$ cat config.mk
export PLATFORM = ihp-sg13g2
export DESIGN_NAME = sar_cmp_responder_flat
export DESIGN_NICKNAME = d
export VERILOG_FILES = /design/src/rtl/sar_cmp_responder_if.sv /design/src/rtl/sar_cmp_responder.sv /design/src/flat_wrapper.sv
export SDC_FILE = /design/constraint.sdc
export NUM_CORES = 1
export LEC_CHECK = 0
export BUFFER_PORTS_ARGS = -buffer_cell sg13g2_buf_1
export CAP_MARGIN = 15
export CORE_ASPECT_RATIO = 0.7
export CORE_MARGIN = 25
export CORE_UTILIZATION = 37
export DETAILED_ROUTE_END_ITERATION = 7
export PLACE_DENSITY_LB_ADDON = 0.12
export SETUP_SLACK_MARGIN = 0.5
export SYNTH_ARGS = -nofsm -noshare
export SYNTH_HDL_FRONTEND = slang
export SYNTH_SLANG_ARGS = --single-unit
$ cat constraint.sdc
create_clock -name clk -period 1.6 [get_ports clk]
set_clock_uncertainty 0.15 [all_clocks]
set_input_delay 0.08 -clock clk [delete_from_list [all_inputs] [get_ports clk]]
set_output_delay 0.08 -clock clk [all_outputs]
set_load 0.02 [all_outputs]
$ cat src/rtl/sar_cmp_responder_if.sv
// Bus between the SAR converter (master side) and the comparator responder
// (slave side). Carries the target load request, the SAR trial/done pair,
// the comparator answer and the check statistics.
interface sar_cmp_responder_if #(
  parameter int WIDTH     = 8,
  parameter int CNT_WIDTH = 8
);

  logic [WIDTH-1:0]     target_in;
  logic                 target_load;
  logic [WIDTH-1:0]     trial_code;
  logic                 sar_done;
  logic                 comp_out;
  logic                 busy;
  logic [WIDTH-1:0]     result;
  logic                 result_valid;
  logic                 match;
  logic                 timeout;
  logic [CNT_WIDTH-1:0] pass_cnt;
  logic [CNT_WIDTH-1:0] fail_cnt;

  // Driver side: the SAR plus whoever requests a conversion check.
  modport master (
    output target_in,
    output target_load,
    output trial_code,
    output sar_done,
    input  comp_out,
    input  busy,
    input  result,
    input  result_valid,
    input  match,
    input  timeout,
    input  pass_cnt,
    input  fail_cnt
  );

  // Responder side: answers trials and reports the outcome.
  modport slave (
    input  target_in,
    input  target_load,
    input  trial_code,
    input  sar_done,
    output comp_out,
    output busy,
    output result,
    output result_valid,
    output match,
    output timeout,
    output pass_cnt,
    output fail_cnt
  );

endinterface

$ cat src/rtl/sar_cmp_responder.sv
// Digital stand-in for the analog front end of an 8-bit SAR converter.
// Holds a target code, answers each SAR trial with a registered comparator
// bit (1 = target >= trial), captures the final code on sar_done, compares
// it with the target and keeps saturating pass/fail statistics. A SAR that
// stays in CONVERT for TIMEOUT_CYCLES cycles is counted as a failure.
// TIMEOUT_CYCLES must be at least WIDTH+2 so a healthy SAR always finishes.
//
// Optional build macro SAR_LFSR_EN: when defined, targets come from an
// internal 8-bit Fibonacci LFSR (taps 8,6,5,4, seed 8'hA5) that advances on
// every accepted load, and target_in is ignored.
module sar_cmp_responder #(
  parameter int WIDTH          = 8,
  parameter int CNT_WIDTH      = 8,
  parameter int TIMEOUT_CYCLES = 16
) (
  input logic                clk,
  input logic                rst_n,
  sar_cmp_responder_if.slave bus
);

  // The cycle counter must be able to hold TIMEOUT_CYCLES itself.
  localparam int TW = $clog2(TIMEOUT_CYCLES + 1);
  localparam logic [TW-1:0]        CYC_LAST = TW'(TIMEOUT_CYCLES - 1);
  localparam logic [CNT_WIDTH-1:0] CNT_MAX  = '1;

  typedef enum logic [1:0] {
    IDLE    = 2'd0,
    CONVERT = 2'd1,
    CHECK   = 2'd2
  } state_e;

  state_e               state_q, state_d;
  logic [WIDTH-1:0]     target_q, target_d;
  logic [WIDTH-1:0]     result_q, result_d;
  logic [TW-1:0]        cyc_q, cyc_d;
  logic                 comp_q, comp_d;
  logic                 busy_q, busy_d;
  logic                 valid_q, valid_d;
  logic                 match_q, match_d;
  logic                 timeout_q, timeout_d;
  logic [CNT_WIDTH-1:0] pass_q, pass_d;
  logic [CNT_WIDTH-1:0] fail_q, fail_d;

  // Value latched into the target register when a load is accepted.
  logic [WIDTH-1:0]     load_value;
  logic                 final_match;

  // Counters stop at all-ones instead of wrapping back to zero.
  function automatic logic [CNT_WIDTH-1:0] sat_inc(input logic [CNT_WIDTH-1:0] v);
    return (v == CNT_MAX) ? v : v + 1'b1;
  endfunction

`ifdef SAR_LFSR_EN
  logic [7:0] lfsr_q, lfsr_d;
  logic [7:0] lfsr_next;
  logic       unused_target_in;

  // One Fibonacci step: feedback from bits 8,6,5,4 shifted in at the LSB.
  always_comb begin
    lfsr_next = {lfsr_q[6:0], lfsr_q[7] ^ lfsr_q[5] ^ lfsr_q[4] ^ lfsr_q[3]};
  end

  // Narrower targets take the low LFSR bits, wider ones zero-fill the top.
  assign load_value       = WIDTH'(lfsr_q);
  assign unused_target_in = ^bus.target_in;
`else
  assign load_value = bus.target_in;
`endif

  assign final_match = (bus.trial_code == target_q);

  // Next-state and next-output computation for the IDLE/CONVERT/CHECK flow.
  always_comb begin
    state_d   = state_q;
    target_d  = target_q;
    result_d  = result_q;
    cyc_d     = cyc_q;
    comp_d    = comp_q;
    busy_d    = busy_q;
    valid_d   = 1'b0;
    match_d   = match_q;
    timeout_d = 1'b0;
    pass_d    = pass_q;
    fail_d    = fail_q;
`ifdef SAR_LFSR_EN
    lfsr_d    = lfsr_q;
`endif

    unique case (state_q)
      IDLE: begin
        comp_d = 1'b0;
        busy_d = 1'b0;
        if (bus.target_load) begin
          target_d = load_value;
          cyc_d    = '0;
          busy_d   = 1'b1;
          state_d  = CONVERT;
`ifdef SAR_LFSR_EN
          lfsr_d   = lfsr_next;
`endif
        end
      end

      CONVERT: begin
        comp_d = (target_q >= bus.trial_code);
        cyc_d  = cyc_q + 1'b1;
        if (bus.sar_done) begin
          // Done wins over a timeout landing on the same cycle.
          result_d = bus.trial_code;
          match_d  = final_match;
          valid_d  = 1'b1;
          if (final_match) begin
            pass_d = sat_inc(pass_q);
          end else begin
            fail_d = sat_inc(fail_q);
          end
          state_d = CHECK;
        end else if (cyc_q == CYC_LAST) begin
          timeout_d = 1'b1;
          fail_d    = sat_inc(fail_q);
          comp_d    = 1'b0;
          busy_d    = 1'b0;
          state_d   = IDLE;
        end
      end

      CHECK: begin
        comp_d  = 1'b0;
        busy_d  = 1'b0;
        state_d = IDLE;
      end

      default: begin
        comp_d  = 1'b0;
        busy_d  = 1'b0;
        state_d = IDLE;
      end
    endcase
  end

  // State and registered outputs; reset abandons any conversion in flight.
  always_ff @(posedge clk) begin
    if (!rst_n) begin
      state_q   <= IDLE;
      target_q  <= '0;
      result_q  <= '0;
      cyc_q     <= '0;
      comp_q    <= 1'b0;
      busy_q    <= 1'b0;
      valid_q   <= 1'b0;
      match_q   <= 1'b0;
      timeout_q <= 1'b0;
      pass_q    <= '0;
      fail_q    <= '0;
`ifdef SAR_LFSR_EN
      lfsr_q    <= 8'hA5;
`endif
    end else begin
      state_q   <= state_d;
      target_q  <= target_d;
      result_q  <= result_d;
      cyc_q     <= cyc_d;
      comp_q    <= comp_d;
      busy_q    <= busy_d;
      valid_q   <= valid_d;
      match_q   <= match_d;
      timeout_q <= timeout_d;
      pass_q    <= pass_d;
      fail_q    <= fail_d;
`ifdef SAR_LFSR_EN
      lfsr_q    <= lfsr_d;
`endif
    end
  end

  assign bus.comp_out     = comp_q;
  assign bus.busy         = busy_q;
  assign bus.result       = result_q;
  assign bus.result_valid = valid_q;
  assign bus.match        = match_q;
  assign bus.timeout      = timeout_q;
  assign bus.pass_cnt     = pass_q;
  assign bus.fail_cnt     = fail_q;

endmodule

$ cat src/flat_wrapper.sv
// flat-port wrapper written by rule: the top's interface ports become plain ports
module sar_cmp_responder_flat 
#(
  parameter int WIDTH          = 8,
  parameter int CNT_WIDTH      = 8,
  parameter int TIMEOUT_CYCLES = 16
)
  (clk, rst_n, bus_target_in, bus_target_load, bus_trial_code, bus_sar_done, bus_comp_out, bus_busy, bus_result, bus_result_valid, bus_match, bus_timeout, bus_pass_cnt, bus_fail_cnt);
  sar_cmp_responder_if #(.WIDTH(WIDTH), .CNT_WIDTH(CNT_WIDTH)) bus_i ();
  input logic clk;
  input logic rst_n;
  input wire logic [$bits(bus_i.target_in)-1:0] bus_target_in;
  input wire logic [$bits(bus_i.target_load)-1:0] bus_target_load;
  input wire logic [$bits(bus_i.trial_code)-1:0] bus_trial_code;
  input wire logic [$bits(bus_i.sar_done)-1:0] bus_sar_done;
  output wire logic [$bits(bus_i.comp_out)-1:0] bus_comp_out;
  output wire logic [$bits(bus_i.busy)-1:0] bus_busy;
  output wire logic [$bits(bus_i.result)-1:0] bus_result;
  output wire logic [$bits(bus_i.result_valid)-1:0] bus_result_valid;
  output wire logic [$bits(bus_i.match)-1:0] bus_match;
  output wire logic [$bits(bus_i.timeout)-1:0] bus_timeout;
  output wire logic [$bits(bus_i.pass_cnt)-1:0] bus_pass_cnt;
  output wire logic [$bits(bus_i.fail_cnt)-1:0] bus_fail_cnt;
  assign bus_i.target_in = bus_target_in;
  assign bus_i.target_load = bus_target_load;
  assign bus_i.trial_code = bus_trial_code;
  assign bus_i.sar_done = bus_sar_done;
  assign bus_comp_out = bus_i.comp_out;
  assign bus_busy = bus_i.busy;
  assign bus_result = bus_i.result;
  assign bus_result_valid = bus_i.result_valid;
  assign bus_match = bus_i.match;
  assign bus_timeout = bus_i.timeout;
  assign bus_pass_cnt = bus_i.pass_cnt;
  assign bus_fail_cnt = bus_i.fail_cnt;
  sar_cmp_responder #(.WIDTH(WIDTH), .CNT_WIDTH(CNT_WIDTH), .TIMEOUT_CYCLES(TIMEOUT_CYCLES)) u_core (.clk(clk), .rst_n(rst_n), .bus(bus_i));
endmodule
==> results of run 1 <==
cell usage after synthesis:
| library cell | number |
|---|---|
| mux2_1 | 4 |
| nand2_1 | 25 |
| dfrbpq_1 | 44 |
| or3_2 | 1 |
| a21oi_1 | 23 |
| a22oi_1 | 3 |
| nor2b_1 | 6 |
| or3_1 | 2 |
| nor2_1 | 29 |
| and2_1 | 5 |
| xnor2_1 | 8 |
| and3_1 | 2 |
| nand3_1 | 14 |
| nand4_1 | 5 |
| nand2b_1 | 13 |
| or2_1 | 1 |
| and4_1 | 1 |
| a221oi_1 | 2 |
| o21ai_1 | 10 |
| nor4_2 | 2 |
| xor2_1 | 8 |
| nor2_2 | 1 |
| inv_1 | 13 |
| nor3_1 | 7 |
| nor4_1 | 9 |
| or2_2 | 1 |
| buf_1 | 7 |
| nor2b_2 | 1 |
| tiehi | 1 |
| or4_1 | 2 |
| nand2_2 | 1 |
| a21o_1 | 3 |
cells by family (layout without fill, tap and decap cells):
logic type,count (synthesis),count (layout),share of synthesized area [%]
buffers and inverters,20,146,2.931
multiplexers,4,4,1.750
AO/OA/AOI/OAI,41,41,9.621
XOR/XNOR,16,16,5.599
flip-flops,44,44,51.97
AND/OR/NAND/NOR,128,128,27.95
other,1,44,0.1750
worst paths after layout:
| check | endpoint | slack [ps] | startpoint | depth (start not counted) |
|---|---|---|---|---|
| worst max-delay path | u_core.bus.pass_cnt[6] | 160 | u_core.target_q[7] | 7 |
| worst min-delay path | u_core.state_q[0] | 10 | rst_n | 4 |
| worst max register to register | u_core.bus.pass_cnt[6] | 160 | u_core.target_q[7] | 7 |
| worst min register to register | u_core.bus.result[1] | 150 | u_core.bus.result[1] | 2 |
flip-flops by register name, indices dropped and copies added (netlist names), 2 cells and up:
register and flops:
u_core.bus.fail_cnt 8, u_core.bus.pass_cnt 8, u_core.bus.result 8, u_core.target_q 8, u_core.cyc_q 5, u_core.state_q 2
critical path: cells and delay by family, from the launching register on:
kind                   cells  cell delay, ps
XOR/XNOR                   1              90
buffers and inverters      1             110
flip-flops                 1             200
multiplexers               1             160
AND/OR/NAND/NOR            4             610
routing by layer:
| layer | GRT usage (%) | share of wire, % | vias to the layer above |
|---|---|---|---|
| Metal5 | 0 | 0.18 | - |
| Metal4 | 0 | 1.3 | 3 |
| Metal3 | 9.070 | 49 | 13 |
| Metal2 | 10.55 | 50 | 923 |
| Metal1 | - | - | 1193 |
repair_timing:
action                     in CTS  in global routing
setup buffers                  12                 19
gates resized for setup        10                 17
pin swaps                      12                 13
hold endpoints to repair       16                  0
cloned                          0                  0
setup endpoints to repair      33                 35
hold buffers                   17                  0
metrics by stage:
stage	util, %	hold slack (ps)
final	53.20	11.12
after floorplan	-	14.59
after detailed placement	45.65	99.88
after global routing	53.20	12.28
after global placement	45.65	96.35
after CTS	51.00	-10.71
power groups by stage:
stage	sequential [W]	combinational (W)	clock [W]
after detailed placement	0.00156	0.000152	0
after global routing	0.00153	0.000240	0.000575
final	0.00154	0.000215	0.000506
after floorplan	0.00156	0.0000945	0
after global placement	0.00156	0.000151	0
after CTS	0.00154	0.000191	0.000525
final cells by class:
class | instances | share of cell area (%)
multi-input cells | 189 | 34.12
repair buffers | 117 | 18.78
inverters | 13 | 1.216
clock inverters | 4 | 0.3743
clock buffers | 12 | 2.620
flip-flops and latches | 44 | 37.40
tie cells | 44 | 5.490
==> results.cfg, run 1 <==
[status]
outcome = finished clean

[synth]
yosys-top-cells-area = dfrbpq_1 52%, nor2_1 5.1%, a21oi_1 5.0%
ys_ff_latch = 44
yosys_warnings = 1
yosysSeqAreaShare_pct = 51.97
yosysTopAreaCellShare_pct = 51.97
synth_cell_type_count = 32
postSynthCellCount = 254
post-synth-top-area-cell = dfrbpq_1
avgSynthCellArea_sq_um = 16.33
syn_area_sq_mm = 0.004148

[worst_setup_path]
start_kind = flip-flop
cp.required_ps = 1570
arrival_ps = 1410
worstSetupPathType = reg2reg
slowest_delay_ps = 220
path_cells = xor2_1, or4_1, nor4_2, buf_1, and3_1, mux2_1, and2_1
endpoint_kind = flip-flop
critPathSlowestCell = or4_1
cp_max_fo = 3

[die]
die-area_sq_mm = 0.02447
boundaryPins = 49
fp.dieH_microns = 138.6
taps = 0
die_width_microns = 176.5
core_area_sq_mm = 0.01093
rows = 23
start_util_pct = 37.94

[drt]
wl_metal2_mm = 4.381
wl_metal4_microns = 113
ant_nets = 0
avgRoutedWirePerCell_microns = 20.76
routed-wl-metal3_mm = 4.269
drt_iter0_markers = 88
dr_total_vias = 2132
totalWireLength_mm = 8.781
route.detailed.drc = 0
dr.pass1.iters = 4
post_drt_via_cell_ratio = 5.040

[final_layout]
final_cell_mix = 87 x buf_1, 44 x tiehi, 33 x dfrbpq_1
areaGrowthSynthToFinish_pct = 40.25
layout_commonest_cell = buf_1
fin_nets = 438
register_area_sq_mm = 0.002175
fin_cells = 423
multi_input_area_sq_mm = 0.001985
design_area_sq_mm = 0.005817
diodes = 0
drive_gt1_share_pct = 13.71
fill_cells = 646

[placed_design]
place_area_sq_mm = 0.004991
routabilityCongestion = 0.5013
dpl.hpwl_mm = 6.603
io_buffers = 48
dp_slack_ps = 47.92
placed_cells = 359

[cts]
htreeDepth = 3
numCtsBuffers = 9
cts_root_buf = buf_4
cts.sinks = 44
path_clk_slew_ps = 50
insertion_delay_ps = 240
cts_tree = done
clockBufferDepth = 2

[timing]
fin_setup_tns_ps = 0
hold_viol_final = 0
drv_fanout = 0
finalSetupViolCount = 0
fin_crit_ps = 1435
timing.fmax_mhz = 696.7
rsz0062_at_grt = true
relSlewSlack_pct = 87.82
fin_crit_sh_pct = 89.71
fin_ws_ps = 164.6
maxSlewViolCount = 0
worst_slew_pin_slew_ps = 305.5

[hold_path]
min_path_type = in2reg

[pwr]
p_comb_share_pct = 9.5
p_sw_share_pct = 17.54
power_per_cell_area_mw_per_mm2 = 388.0
power.total_w = 0.002257
max-vdd-ir-drop_mv = 5.237
p_leak_nw = 341.6
pwr-share-seq_pct = 68.0
clkPwrFrac_pct = 22.4
p_sw_w = 0.0003959
p_int_w = 0.001860

[grt]
grt_pass1_wl_mm = 13.46
grt.total_usage_pct = 4.877
grt_pass1_vias = 2205
overflow = 0
antenna_found_initial = 0
grt_max_degree = 9

[run]
max-cap-violations = 0
No activity file was read; power rests on OpenSTA's default activity.
==> inputs of run 2 (changes only) <==
--- a/config.mk
+++ b/config.mk
@@ -11,6 +11,7 @@
 export CORE_MARGIN = 25
 export CORE_UTILIZATION = 37
 export DETAILED_ROUTE_END_ITERATION = 7
+export MAX_ROUTING_LAYER = Metal4
 export PLACE_DENSITY_LB_ADDON = 0.12
 export SETUP_SLACK_MARGIN = 0.5
 export SYNTH_ARGS = -nofsm -noshare
==> run 2 against run 1 <==
Compared with the run above:
- core utilization unchanged
- routed wire length grew 0.22%
- clock power about the same
- total power barely moved
- via count increased by 0.61%
- sequential power about the same
- largest cell class unchanged
==> results.cfg, run 2 (synthesis results as in run 1) <==
[hold_path]
min_path_type = in2reg
holdPathStages = 4
hold_start = rst_n
min_to = u_core.state_q[0]

[grt]
grt.total_usage_pct = 6.746
grt_pass1_vias = 2213
grt_max_degree = 9
overflow = 0
antenna_found_initial = 0
grt_pass1_wl_mm = 13.48

[timing]
fin_crit_sh_pct = 90.25
worst_slew_pin_slew_ps = 318.3
maxSlewViolCount = 0
drv_fanout = 0
rsz0062_at_grt = true
hold_viol_final = 0
timing.hold.ws_ps = 10.95
timing.fmax_mhz = 692.5
fin_setup_tns_ps = 0
finalSetupViolCount = 0
fin_crit_ps = 1444
relSlewSlack_pct = 87.30

[cts]
numCtsBuffers = 9
cts_root_buf = buf_4
cts.sinks = 44
insertion_delay_ps = 240
cts_tree = done
clockBufferDepth = 2
path_clk_slew_ps = 50
htreeDepth = 3

[placed_design]
dpl.hpwl_mm = 6.603
place_area_sq_mm = 0.004991
io_buffers = 48
routabilityCongestion = 0.6193

[status]
outcome = finished clean

[pwr]
p_leak_nw = 341.6
power_per_cell_area_mw_per_mm2 = 388.0
power.total_w = 0.002257
max-vdd-ir-drop_mv = 5.206

[drt]
routed-wl-metal3_mm = 4.314
route.detailed.drc = 0
avgRoutedWirePerCell_microns = 20.80
totalWireLength_mm = 8.800
ant_nets = 0
drt_iter0_markers = 100
dr_total_vias = 2145
wl_metal4_microns = 98
dr.pass1.iters = 4
maxUsedRoutingLayer = Metal4
wl_metal2_mm = 4.387
post_drt_via_cell_ratio = 5.071

[worst_setup_path]
rr_worst_depth = 7
path_cells = xnor2_1, nand4_1, nor4_2, buf_1, and3_1, mux2_1, and2_1
start_kind = flip-flop
critPathSlowestCell = nor4_2
ff2ff_setup_slack_ps = 160
arrival_ps = 1420
path_buf_inv = 1
cp_max_fo = 3
cp.required_ps = 1570
cp_top_family = simple AND/OR/NAND/NOR gates
endpoint_kind = flip-flop
worstSetupPathType = reg2reg
r2r-start = u_core.target_q[0]
r2r-end = u_core.bus.pass_cnt[6]
slowest_delay_ps = 240

[final_layout]
drive_gt1_share_pct = 13.71
register_area_sq_mm = 0.002175
diodes = 0
design_area_sq_mm = 0.005817
fill_cells = 646
multi_input_area_sq_mm = 0.001985
final_cell_mix = 87 x buf_1, 44 x tiehi, 33 x dfrbpq_1
fin_nets = 438
layout_commonest_cell = buf_1
fin_util_pct = 53.20
areaGrowthSynthToFinish_pct = 40.25

[die]
core_area_sq_mm = 0.01093
boundaryPins = 49
die-area_sq_mm = 0.02447
fp.dieH_microns = 138.6
rows = 23
start_util_pct = 37.94
die_width_microns = 176.5
taps = 0

[run]
max-cap-violations = 0
run 2: cell counts in the layout (fill, tap and decap cells not counted):
Identical to the previous run, type by type.
run 2: report_power, final:
part           internal [W]  total (W)  switching [W]
sequential          0.00152    0.00154      0.0000135
combinational      0.000103   0.000216       0.000113
clock              0.000235   0.000506       0.000270
run 2: layout make-up:
| class | count | share of cell area (%) |
|---|---|---|
| sequential | 44 | 37.40 |
| multi-input combinational | 189 | 34.12 |
| timing repair buffer | 117 | 18.78 |
| tie | 44 | 5.490 |
| clock buffer | 12 | 2.620 |
| inverter | 13 | 1.216 |
| clock inverter | 4 | 0.3743 |
run 2: how the worst max path moves through the flow:
stage | start | endpoint | slack [ps] | depth (start not counted)
6_report | u_core.target_q[0] | u_core.bus.pass_cnt[6] | 160 | 7
5_1_grt | u_core.target_q[3] | u_core.bus.pass_cnt[3] | 20 | 7
4_1_cts | u_core.target_q[7] | u_core.bus.pass_cnt[3] | 150 | 7
2_1_floorplan | u_core.target_q[6] | u_core.bus.pass_cnt[6] | 170 | 6
3_3_place_gp | u_core.target_q[6] | u_core.bus.fail_cnt[5] | 90 | 6
3_5_place_dp | u_core.target_q[6] | u_core.bus.fail_cnt[5] | 50 | 6
run 2: metrics by stage:
step	cells	worst slack, ps
floorplan	297	173.7
global placement	359	86.01
detailed placement	359	47.92
CTS	404	151.1
global route	423	15.25
finish	423	156.0
run 2: worst reg2reg max path, stage by stage (launching register included):
cell	delay, ps
dfrbpq_2	200
xnor2_1	90
nand4_1	180
nor4_2	240
buf_1	110
and3_1	130
mux2_1	160
and2_1	70
run 2: timing repair:
item / CTS / global route
resized for setup: 10 / 17
pin swaps: 12 / 13
setup buffers: 12 / 19
hold buffers: 17 / 0
endpoints found under the setup margin: 33 / 34
hold endpoints to repair: 16 / 0
run 2: routing by layer:
layer	vias up	global-route usage, %
Metal1	1193	-
Metal2	940	10.53
Metal3	12	9.070
Metal4	0	0
Metal5	-	-
==> inputs of run 3 (changes only) <==
--- a/config.mk
+++ b/config.mk
@@ -7,9 +7,9 @@
 export LEC_CHECK = 0
 export BUFFER_PORTS_ARGS = -buffer_cell sg13g2_buf_1
 export CAP_MARGIN = 15
-export CORE_ASPECT_RATIO = 0.7
+export CORE_ASPECT_RATIO = 1.75
 export CORE_MARGIN = 25
-export CORE_UTILIZATION = 37
+export CORE_UTILIZATION = 50
 export DETAILED_ROUTE_END_ITERATION = 7
 export MAX_ROUTING_LAYER = Metal4
 export PLACE_DENSITY_LB_ADDON = 0.12
==> run 3 against run 2 <==
Compared with the run above:
- flip-flop and latch count unchanged
- critical path type unchanged
- routed wire length increased by 7.0%
- via count increased by 5.5%
==> results.cfg, run 3 (synthesis results as in run 1) <==
[timing]
drv_fanout = 0
timing.fmax_mhz = 667.2
hold_viol_final = 0
maxSlewViolCount = 0
worst_slew_pin_slew_ps = 243.5
rsz0062_at_grt = true
finalSetupViolCount = 0
relSlewSlack_pct = 90.29
fin_setup_tns_ps = 0
fin_crit_ps = 1499
fin_crit_sh_pct = 93.68

[drt]
post_drt_via_cell_ratio = 5.310
avgRoutedWirePerCell_microns = 22.10
route.detailed.drc = 0
dr.pass1.iters = 4
totalWireLength_mm = 9.415
ant_nets = 0
drt_iter0_markers = 132
dr_total_vias = 2262

[worst_setup_path]
cp_max_fo = 7
start_kind = flip-flop
r2r-start = u_core.target_q[0]
worstSetupPathType = reg2reg
arrival_ps = 1450
crit_path_start = u_core.target_q[0]
cp.required_ps = 1550
endpoint_kind = flip-flop

[grt]
antenna_found_initial = 0
use_metal4_pct = 0.1637
overflow = 0
grt.total_usage_pct = 9.103
grt_pass1_vias = 2219
grt_max_degree = 9
metal2_usage_pct = 18.64
grtUsagemetal3_pct = 8.649
grt.busiest_layer = Metal2
grt_pass1_wl_mm = 14.39

[pwr]
p_comb_share_pct = 9.7
max-vdd-ir-drop_mv = 2.991
p_int_w = 0.001858
power_per_cell_area_mw_per_mm2 = 380.1
pwr-share-seq_pct = 68.5
p_sw_share_pct = 17.09
power.total_w = 0.002241
p_sw_w = 0.0003831
clkPwrFrac_pct = 21.8
p_leak_nw = 159.2

[final_layout]
diodes = 0
drive_gt1_share_pct = 15.49
fin_nets = 441
layout_commonest_cell = buf_1
final_cell_mix = 83 x buf_1, 44 x tiehi, 35 x dfrbpq_1
areaGrowthSynthToFinish_pct = 42.17

[die]
rows = 31
die_width_microns = 118.9
taps = 0
fp.dieH_microns = 170.5
die-area_sq_mm = 0.02026
core_area_sq_mm = 0.007987
start_util_pct = 51.93
boundaryPins = 49

[status]
outcome = finished clean

[cts]
cts.sinks = 44
path_clk_slew_ps = 50
cts_root_buf = buf_4
clockBufferDepth = 2
htreeDepth = 3
insertion_delay_ps = 240
cts_tree = done
numCtsBuffers = 9

[placed_design]
dpl.hpwl_mm = 6.719
io_buffers = 48
routabilityCongestion = 0.6161

[hold_path]
min_path_type = in2reg
hold_start = rst_n

[run]
max-cap-violations = 0
-- run 3: per-layer routing --
layer | wire length [microns] | vias to the layer above
Metal4 | 376 | 0
Metal3 | 3431 | 72
Metal1 | - | 1209
Metal5 | 0 | -
Metal2 | 5606 | 981
-- run 3: worst max-delay path: stages (launching register included) --
cell      delay (ps)
dfrbpq_2         200
xnor2_1          110
nand4_1          180
nor4_2           200
buf_2            150
buf_1             80
nand3_1           80
xor2_1           120
nor2_1            90
-- run 3: power groups by stage --
stage	logic [W]	registers, W	clock network [W]
2_1_floorplan	0.0000945	0.00156	0
6_report	0.000217	0.00154	0.000488
4_1_cts	0.000201	0.00153	0.000500
3_3_place_gp	0.000150	0.00156	0
5_1_grt	0.000240	0.00154	0.000548
3_5_place_dp	0.000152	0.00156	0
-- run 3: final cells by class --
class                   count  area (sq um)
multi-input cells         189          2016
tie cells                  44         319.3
inverters                  13         70.76
fillers                   392          2090
clock inverters             4         21.77
clock buffers              12         152.4
repair buffers            120          1145
flip-flops and latches     44          2172
-- run 3: path summary, 6_finish.rpt --
check | depth (start not counted) | end | slack (ps)
setup / recovery | 8 | u_core.bus.pass_cnt[1] | 100
hold / removal | 3 | u_core.state_q[1] | 6
setup reg to reg | 8 | u_core.bus.pass_cnt[1] | 100
hold reg to reg | 2 | u_core.bus.result[2] | 150
-- run 3: timing repair --
item	4_1_cts	5_1_grt
hold endpoints to repair	20	0
pin swaps	17	12
endpoints found under the setup margin	31	38
hold buffers	18	0
setup buffers	17	18
resized for setup	15	23
-- run 3: per-stage QoR --
| stage | util [%] | area (sq um) | instances | hold slack (ps) | worst slack (ps) |
|---|---|---|---|---|---|
| final | 73.83 | 5897 | 426 | 6.419 | 101.1 |
| after global routing | 73.83 | 5897 | 426 | -2.323 | 61.79 |
| after CTS | 70.72 | 5648 | 408 | -3.488 | 172.1 |
| after detailed placement | 62.31 | 4977 | 357 | 100.4 | 68.48 |
| after global placement | 62.31 | 4977 | 357 | 96.57 | 132.7 |
| after floorplan | - | 4540 | 297 | 14.59 | 173.7 |
